`config.mk`:
```
export PLATFORM = ihp-sg13g2
export DESIGN_NAME = mult_seq_unit
export DESIGN_NICKNAME = d
export VERILOG_FILES = /design/src/rtl/mult_seq_unit.sv
export SDC_FILE = /design/constraint.sdc
export NUM_CORES = 1
export LEC_CHECK = 0
export BUFFER_PORTS_ARGS = -buffer_cell sg13g2_buf_2
export CORE_ASPECT_RATIO = 1.25
export CORE_MARGIN = 18
export CORE_UTILIZATION = 55
export CTS_CLUSTER_DIAMETER = 200
export CTS_CLUSTER_SIZE = 7
export DETAILED_ROUTE_END_ITERATION = 16
export GPL_ROUTABILITY_DRIVEN = 0
export PLACE_DENSITY = 0.77
export SLEW_MARGIN = 20
export SYNTH_ARGS = -nofsm -noshare
export SYNTH_HDL_FRONTEND = slang
export SYNTH_SLANG_ARGS = --single-unit
```
`constraint.sdc`:
```
create_clock -name clk -period 4.5 [get_ports clk]
set_clock_uncertainty 0.05 [all_clocks]
set_input_delay 0.45 -clock clk [delete_from_list [all_inputs] [get_ports clk]]
set_output_delay 0.45 -clock clk [all_outputs]
set_load 0.005 [all_outputs]
```
`src/rtl/mult_seq_unit.sv`:
```
// Sequential shift-add multiplier (mult/multu) for the EX stage; one step per RUN cycle.
// Define MULT_SIGNED_EN to honor is_signed (magnitude conversion + final negation).
//
// state | meaning
// IDLE  | waiting for start; prod holds last result
// RUN   | one shift-add step per cycle, WIDTH steps total
// DONE  | done pulse, prod valid; start here launches the next op
module mult_seq_unit #(
  parameter int WIDTH = 32
) (
  input  logic                 clk,
  input  logic                 rst,
  input  logic                 start,
  input  logic                 is_signed,
  input  logic [WIDTH-1:0]     a,
  input  logic [WIDTH-1:0]     b,
  output logic                 busy,
  output logic                 stall,
  output logic                 done,
  output logic [2*WIDTH-1:0]   prod
);

  localparam int CW = $clog2(WIDTH) + 1;
  localparam logic [CW-1:0]      CNT_TC  = CW'(WIDTH - 1);
  localparam logic [CW-1:0]      CNT_ONE = CW'(1);
  localparam logic [WIDTH-1:0]   ONE_W   = WIDTH'(1);
  localparam logic [2*WIDTH-1:0] ONE_2W  = (2*WIDTH)'(1);

  typedef enum logic [1:0] {S_IDLE, S_RUN, S_DONE} state_t;

  state_t             state_q, state_d;
  logic [WIDTH-1:0]   mcand_q, mcand_d;
  logic [WIDTH-1:0]   mplier_q, mplier_d;
  logic [2*WIDTH-1:0] acc_q, acc_d;
  logic [2*WIDTH-1:0] prod_q, prod_d;
  logic [CW-1:0]      cnt_q, cnt_d;
  logic               done_q, done_d;

  logic               accept;
  logic [WIDTH:0]     sum;
  logic [2*WIDTH-1:0] acc_step;
  logic [2*WIDTH-1:0] prod_res;
  logic [WIDTH-1:0]   a_mag, b_mag;
  logic               unused_acc_lsb;

  assign accept = start & (state_q != S_RUN);

  // The carry out of the (WIDTH+1)-bit add lands in the accumulator MSB after the shift.
  assign sum      = {1'b0, acc_q[2*WIDTH-1:WIDTH]} + {1'b0, (mplier_q[0] ? mcand_q : '0)};
  assign acc_step = {sum, acc_q[WIDTH-1:1]};
  assign unused_acc_lsb = acc_q[0];

`ifdef MULT_SIGNED_EN
  logic neg_q, neg_d;

  // Most-negative operand maps to itself, which is its correct unsigned magnitude.
  assign a_mag    = (is_signed & a[WIDTH-1]) ? (~a + ONE_W) : a;
  assign b_mag    = (is_signed & b[WIDTH-1]) ? (~b + ONE_W) : b;
  assign neg_d    = accept ? (is_signed & (a[WIDTH-1] ^ b[WIDTH-1])) : neg_q;
  assign prod_res = neg_q ? (~acc_step + ONE_2W) : acc_step;

  always_ff @(posedge clk or negedge rst) begin
    if (!rst) neg_q <= 1'b0;
    else      neg_q <= neg_d;
  end
`else
  logic unused_is_signed;
  logic [2*WIDTH-1:0] unused_one_2w;
  logic [WIDTH-1:0]   unused_one_w;

  assign unused_is_signed = is_signed;
  assign unused_one_2w    = ONE_2W;
  assign unused_one_w     = ONE_W;
  assign a_mag    = a;
  assign b_mag    = b;
  assign prod_res = acc_step;
`endif

  always_comb begin
    state_d  = state_q;
    mcand_d  = mcand_q;
    mplier_d = mplier_q;
    acc_d    = acc_q;
    cnt_d    = cnt_q;
    prod_d   = prod_q;
    done_d   = 1'b0;

    case (state_q)
      S_IDLE: if (start) state_d = S_RUN;
      S_RUN: begin
        acc_d    = acc_step;
        mplier_d = mplier_q >> 1;
        cnt_d    = cnt_q + CNT_ONE;
        if (cnt_q == CNT_TC) begin
          state_d = S_DONE;
          prod_d  = prod_res;
          done_d  = 1'b1;
        end
      end
      S_DONE: state_d = start ? S_RUN : S_IDLE;
      default: state_d = S_IDLE;
    endcase

    if (accept) begin
      mcand_d  = a_mag;
      mplier_d = b_mag;
      acc_d    = '0;
      cnt_d    = '0;
    end
  end

  always_ff @(posedge clk or negedge rst) begin
    if (!rst) begin
      state_q  <= S_IDLE;
      mcand_q  <= '0;
      mplier_q <= '0;
      acc_q    <= '0;
      cnt_q    <= '0;
      prod_q   <= '0;
      done_q   <= 1'b0;
    end else begin
      state_q  <= state_d;
      mcand_q  <= mcand_d;
      mplier_q <= mplier_d;
      acc_q    <= acc_d;
      cnt_q    <= cnt_d;
      prod_q   <= prod_d;
      done_q   <= done_d;
    end
  end

  assign busy  = (state_q == S_RUN);
  assign stall = (state_q == S_RUN) | accept;
  assign done  = done_q;
  assign prod  = prod_q;

endmodule

```
==> results of run 1 <==
[path summary, 6_finish.rpt]
check / start / to
min: b[31] / mplier_q[31]
max: mplier_q[0] / prod[63]
min in group asynchronous: rst / prod[56]
max in group asynchronous: rst / prod[19]
min reg2reg: prod[41] / prod[41]
max reg2reg: mplier_q[0] / prod[63]
[logic make-up after synthesis]
family | after synthesis
compound gates | 355
xor+xnor | 61
buf+inv | 155
flops | 200
mux | 67
simple gates | 463
[sequential cells by signal, summed over array words and instances, names as in the netlist]
| name | count |
|---|---|
| acc_q | 63 |
| state_q | 2 |
| mcand_q | 32 |
| done | 1 |
| mplier_q | 32 |
| cnt_q | 6 |
| prod | 64 |
[area by class of cell]
cell class,count,area (sq um)
clock inverters,8,43.55
repair buffers,292,2361
multi-input cells,946,9544
fillers,1928,14000
inverters,34,190.5
clock buffers,49,1504
flip-flops and latches,200,9798
[synthesized netlist by cell type (18+ instances only)]
library cell	number	area, sq um
a21oi_1	78	707.6
nand3_1	28	254.0
nand3b_1	20	254.0
xor2_1	25	362.9
nand2b_1	46	417.3
buf_1	82	595.1
nor2b_1	65	589.7
a21o_1	19	241.3
a22oi_1	30	325.5
mux2_1	66	1198
nor2_1	53	384.7
inv_1	33	179.6
dfrbpq_1	200	9798
nand2_1	168	1219
and2_1	19	172.4
xnor2_1	36	522.5
buf_2	18	163.3
o21ai_1	213	1932
[worst min-delay path, cell delays in order]
cell and delay [ns]:
buf_2 0.06, nand2_1 0.04, a21oi_1 0.05
[layer usage]
layer | wire [um] | global-route usage, %
Metal3 | 15850 | 13.66
Metal2 | 21150 | 25.80
Metal5 | 6 | 0
Metal4 | 1715 | 0.3470
[metrics by stage]
step / utilization [%] / setup WS [ns]
detailed placement: 58.48 / 1.719
finish: 62.61 / 1.696
global route: 62.61 / 1.406
CTS: 62.61 / 1.691
floorplan: - / 2.639
global placement: 58.48 / 1.823
[power by group]
part	total [mW]	internal [mW]	switching [mW]
clock	1.61	1.06	0.553
combinational	1.64	0.700	0.935
sequential	3.18	2.91	0.269
==> results.ini, run 1 <==
[pwr]
power_density_nw_per_um2=274.1
irDropWorstVdd_v=0.008389
p_leak_nw=1021
p_total_mw=6.425

[flow_run]
cap_viol_max_count=0

[yosys]
syn_area_per_cell_sq_um=16.04
synth_cells=1301
synthSimpleGateAreaFrac_pct=19.24
syn-num-nets=1369
synth_ff_type=dfrbpq_1
synthXorXnorAreaFrac_pct=4.243
muxShareOfSynthArea_pct=5.834
syn_area_sq_um=20870
synth_comb_area_leader=simple AND/OR/NAND/NOR gates
synth_cell_types=39
ys.warnings.count=1
synth-seq-area-share_pct=46.95
synth_compound_area_share_pct=16.41
synth-seq-cells=200

[placed_design]
placed_cell_area_sq_um=21890
io_buffers=133
place_inst=1472
dp_hpwl_um=29570

[worst_hold_path]
whs_path_depth=3
hp-class=input pin to flip-flop

[floorplan]
die_area_sq_um=53360
die_height_um=253.8
num_rows=57
design.core.area_sq_um=37440
die_w_um=210.2
taps=0
boundaryPins=135
start_util_pct=55.75

[global_routing]
grt_pass1_vias=9424
grt_overflow_total=0
grt_max_degree=17
grt_pass1_wl_um=61670
antenna_found_initial=0
grt.total_usage_pct=9.592

[routing]
drc_errors=0
drt-total-wl_um=38720
ant_nets=0
first_iter_violations=693
vias=9630
wl_per_cell_um=25.32
vias_per_cell=6.298
drt-pass1-iter-count=5

[sta]
fin_tns_setup_ns=0
maxSlewHeadroom_pct=81.16
hold_viol=0
setup_viol_count_final=0
drv_fanout=1
rsz0062_at_grt=false
max_slew.worst_pin.slew_ns=0.4725
finalCriticalPeriod_ns=2.804
slew_viol_final=0
holdWs_ns=0.2143
clock.fmax_mhz=356.6
finalCritPeriodShare_pct=62.31

[critical_path]
reg2reg_slack_ns=1.70
cp_cell_sequence=buf_1 > buf_1 > buf_1 > buf_1 > o21ai_1 > nand3_1 > o21ai_1 > nand3b_1 > nor4_2 > o21ai_1 > a21oi_2 > nor4_1 > nor4_2 > a22oi_1 > o21ai_1
path_buf_inv=4
path_depth=15
reg2reg_depth=15
slowest_delay_ns=0.31
worstPathRequired_ns=4.69
path_class=flip-flop to flip-flop
cp.arrival_ns=2.99
end_kind=flip-flop
crit_slowest_cell=nor4_2
crit_family=simple AND/OR/NAND/NOR gates
cp_max_fo=8
start_kind=flip-flop

[clock_network]
root_buffer=buf_8
cts_setup_buffers=0
cts_tree=done
clk_path_buf_depth=3
numClockSinks=200
cts_max_level=5
cts-buffers-inserted=49
clk_pin_slew_ns=0.03
clk_latency_ns=0.37
hold_buffers=0
cts-resized-gates=0

[outcome]
failed_checks=max-fanout violations
status=finished with violations

[cells_and_area]
layout-drive-gt1-share_pct=12.82
antenna_cells=0
nets=1591
final_common_cell=o21ai_1
stdcell_count=1529
mostFrequentLayoutCells=o21ai_1, dfrbpq_1, nand2_1, buf_1, buf_2
area_growth_pct=12.31
final_cell_area_sq_um=23440

Power figures use the tool's default switching activity.
==> run 2, diff against run 1 <==
Settings changed: CORE_UTILIZATION 55 to 54, PLACE_DENSITY 0.77 to 0.79.
Clock period 4.5 ns to 2.4 ns, I/O delays scaled along.
==> results.ini, run 2 (same netlist as run 1, synthesis figures left out) <==
[routing]
drt-total-wl_um=39760
route.metal3.wl_um=16070
ant_nets=0
vias_per_cell=6.216
drt-pass1-iter-count=4
first_iter_violations=626
vias=9784
wl_per_cell_um=25.26
drc_errors=0
wl_metal2_um=22110
dr_wl_metal4_um=1582

[sta]
max_slew.worst_pin.slew_ns=0.3139
setup_ws_ns=0.1521
finalCriticalPeriod_ns=2.248
slew_viol_final=0
maxSlewHeadroom_pct=87.48
setup_viol_count_final=0
fin_tns_setup_ns=0
clock.fmax_mhz=444.9
hold_viol=0
rsz0062_at_grt=true
finalCritPeriodShare_pct=93.66
drv_fanout=1

[floorplan]
die_area_sq_um=54190
start_util_pct=55.29
boundaryPins=135
design.core.area_sq_um=37750
die_w_um=211.8
taps=0
num_rows=57
die_height_um=255.8

[flow_run]
cap_viol_max_count=0

[critical_path]
cp.arrival_ns=2.44
path_class=flip-flop to flip-flop
cp_cell_sequence=buf_1 > a21oi_1 > a221oi_1 > a221oi_1 > nand3b_1 > nor4_2 > o21ai_1 > a21oi_2 > nor4_1 > nor4_2 > a22oi_1 > o21ai_1
crit_slowest_cell=nor4_2
cp_max_fo=8
worstPathRequired_ns=2.59
start_kind=flip-flop
end_kind=flip-flop
r2r-start=mcand_q[7]
crit_family=compound AO/OA/AOI/OAI gates
slowest_delay_ns=0.23
path_buf_inv=1
crit_path_start=mcand_q[7]

[outcome]
status=finished with violations
failed_checks=max-fanout violations

[clock_network]
clk_pin_slew_ns=0.03
clk_path_buf_depth=3
clk_latency_ns=0.37
cts_tree=done
numClockSinks=200
root_buffer=buf_8
cts_max_level=5
cts-buffers-inserted=49

[pwr]
power_density_nw_per_um2=502.6
p_total_mw=12.12
p_leak_nw=1011
irDropWorstVdd_v=0.01531

[cells_and_area]
final_common_cell=o21ai_1
nets=1636
largest_register_ffs=64
area_growth_pct=15.54
antenna_cells=0
mostFrequentLayoutCells=o21ai_1, dfrbpq_1, nand2_1, buf_1, buf_2
layout-drive-gt1-share_pct=13.21

[worst_hold_path]
hp-class=input pin to flip-flop
timing.hold.worst.start=a[2]

[global_routing]
grt_overflow_total=0
grt.total_usage_pct=9.772
grt_pass1_vias=9704
antenna_found_initial=0
grt_pass1_wl_um=63190
grt_max_degree=17

[placed_design]
dp_hpwl_um=30320
pre_cts_slack_ns=0.1257
io_buffers=133

==> run 2: final cells by class <==
cell class                      instances  area (sq um)
Inverter                               34         190.5
Multi-Input combinational cell        946          9544
Clock buffer                           49          1504
Clock inverter                          8         43.55
Sequential cell                       200          9800
Fill cell                            1897         13640
Timing Repair Buffer                  337          3032
==> run 2: per-layer routing <==
layer,track usage (%),share of wire [%]
Metal5,0,0
Metal4,0.2120,4.0
Metal3,13.89,40
Metal2,26.42,56
==> run 2: stage by stage <==
step | cells | area [sq um] | utilization [%] | hold WS [ns]
final | 1574 | 24110 | 63.88 | 0.03587
after global routing | 1574 | 24110 | 63.88 | 0.007305
after CTS | 1569 | 24020 | 63.64 | 0.001489
after detailed placement | 1484 | 22020 | 58.33 | 0.2222
after global placement | 1484 | 22020 | 58.33 | 0.2136
after floorplan | 1301 | 20870 | - | 0.2105
==> run 2: power by group <==
| part | internal, mW | total (mW) | switching (mW) |
|---|---|---|---|
| clock network | 1.99 | 3.02 | 1.03 |
| logic | 1.37 | 3.10 | 1.73 |
| registers | 5.45 | 6.00 | 0.553 |
| total | 8.81 | 12.1 | 3.31 |
==> run 2: final timing paths <==
path	depth (start not counted)	slack, ns	endpoint
min	2	0.04	mcand_q[2]
min in group asynchronous	1	0.15	acc_q[55]
min reg2reg	2	0.23	mplier_q[29]
max	12	0.15	prod[63]
max reg2reg	12	0.15	prod[63]
max in group asynchronous	5	1.43	mplier_q[21]
==> run 2: repair_timing <==
action | 4_1_cts | 5_1_grt
setup endpoints to repair | 0 | 7
setup buffers | 0 | 1
endpoints found under the hold margin | 28 | 4
hold buffers | 28 | 4
resized for setup | 0 | 1
==> run 3, diff against run 2 <==
Settings changed: CORE_ASPECT_RATIO 1.25 to default.
==> results.ini, run 3 (same netlist as run 1, synthesis figures left out) <==
[critical_path]
start_kind=flip-flop
cp.arrival_ns=2.41
r2r-start=mplier_q[0]
reg2reg_slack_ns=0.17
end_kind=flip-flop
crit_slowest_cell=dfrbpq_1
crit_top_cell=o21ai_1
cp_cell_sequence=buf_1 > buf_2 > buf_1 > nand4_1 > and3_1 > o21ai_1 > a21o_1 > o21ai_1 > a21oi_2 > nor4_1 > nor4_2 > a22oi_1 > o21ai_1
reg2reg_depth=13
reg2reg_to=prod[63]
slowest_delay_ns=0.25
path_class=flip-flop to flip-flop
cp_max_fo=8
worstPathRequired_ns=2.58

[global_routing]
grt.total_usage_pct=9.617
grt_overflow_total=0
antenna_found_initial=0
grt_pass1_vias=9775
grt_pass1_wl_um=63210
grt_max_degree=17

[cells_and_area]
final_cell_area_sq_um=24470
seq_area_sq_um=9800
stdcell_count=1597
layout-drive-gt1-share_pct=13.09
multi_input_comb_area_sq_um=9544
mostFrequentLayoutCells=o21ai_1, dfrbpq_1, nand2_1, buf_1, buf_2
nFillCells=1840
largest_register_ffs=64
nets=1659
antenna_cells=0
area_growth_pct=17.24
final_common_cell=o21ai_1

[clock_network]
cts_tree=done
clk_latency_ns=0.38
root_buffer=buf_8
cts-buffers-inserted=49
numClockSinks=200
clk_pin_slew_ns=0.03
clk_path_buf_depth=3
cts_max_level=5

[routing]
drt-total-wl_um=40170
ant_nets=0
drt-pass1-iter-count=5
wl_per_cell_um=25.16
first_iter_violations=754
vias_per_cell=6.224
route.metal3.wl_um=16710
wl_metal2_um=21710
dr_wl_metal4_um=1735
drc_errors=0
vias=9939

[sta]
finalCriticalPeriod_ns=2.234
maxSlewHeadroom_pct=82.27
hold_viol=0
drv_fanout=1
finalCritPeriodShare_pct=93.08
rsz0062_at_grt=true
setup_ws_ns=0.1662
clock.fmax_mhz=447.7
slew_viol_final=0
max_slew.worst_pin.slew_ns=0.4447
setup_viol_count_final=0

[outcome]
failed_checks=max-fanout violations
status=finished with violations

[flow_run]
cap_viol_max_count=0

[floorplan]
num_rows=51
die_area_sq_um=54100
die_height_um=232.6
start_util_pct=55.15
die_w_um=232.6
taps=0
design.core.area_sq_um=37850
boundaryPins=135

[placed_design]
pre_cts_slack_ns=0.1374
placed_cell_area_sq_um=22030
place_inst=1485
io_buffers=133
dp_hpwl_um=30090

[worst_hold_path]
worst_hold_path.endpoint=mcand_q[21]
hp-class=input pin to flip-flop
whs_path_depth=2
timing.hold.worst.start=a[21]

[pwr]
irDropWorstVdd_v=0.01086
p_total_mw=12.18
p_leak_nw=1013
power_density_nw_per_um2=497.6

run 3: cell count changes in the layout (fill, tap and decap cells not counted), sizes merged:
| cell | before | now |
|---|---|---|
| dlygate4sd3 | 32 | 52 |
| buf | 354 | 357 |
run 3: metal layers:
metal	up-vias	part of all wire (%)	GRT usage, %
Metal1	5168	-	-
Metal2	4477	54	24.81
Metal3	290	42	14.60
Metal4	4	4.3	0.2012
Metal5	-	0.045	0
run 3: metrics by stage:
step	TNS [ns]	util [%]	hold WS, ns
2_1_floorplan	0	-	0.2105
3_3_place_gp	0	58.21	0.2134
3_5_place_dp	0	58.21	0.2210
4_1_cts	0	63.33	0.000002442
5_1_grt	-0.02748	64.65	0.002682
6_report	0	64.65	0.02275
run 3: what timing repair did:
action / CTS / global route
setup buffers: 0 / 3
setup endpoints to repair: 0 / 9
hold buffers: 24 / 28
hold endpoints to repair: 24 / 28
gates resized for setup: 0 / 5
run 3: how the worst max path moves through the flow:
stage	start	cells past startpoint	endpoint
after detailed placement	mcand_q[6]	13	acc_q[58]
final	mplier_q[0]	13	prod[63]
after global placement	acc_q[38]	12	prod[63]
after global routing	mplier_q[0]	13	prod[63]
after floorplan	mcand_q[6]	12	prod[63]
after CTS	mcand_q[6]	13	acc_q[58]
run 3: power by group:
group	total (mW)	internal [mW]	switching, mW
registers	5.99	5.45	0.541
logic	3.17	1.40	1.78
clock network	3.01	1.99	1.02
total	12.2	8.84	3.34
run 3: area by class of cell:
type / instances / area share [%]
sequential: 200 / 40.05
multi-input combinational: 946 / 39.00
timing repair buffer: 360 / 13.84
clock buffer: 49 / 6.147
inverter: 34 / 0.7786
clock inverter: 8 / 0.1780
run 3: critical path, delay by kind of cell (launching register included):
family / cells / cell delay [ns]
buf+inv: 3 / 0.38
simple gates: 4 / 0.50
flops: 1 / 0.25
compound gates: 6 / 0.91
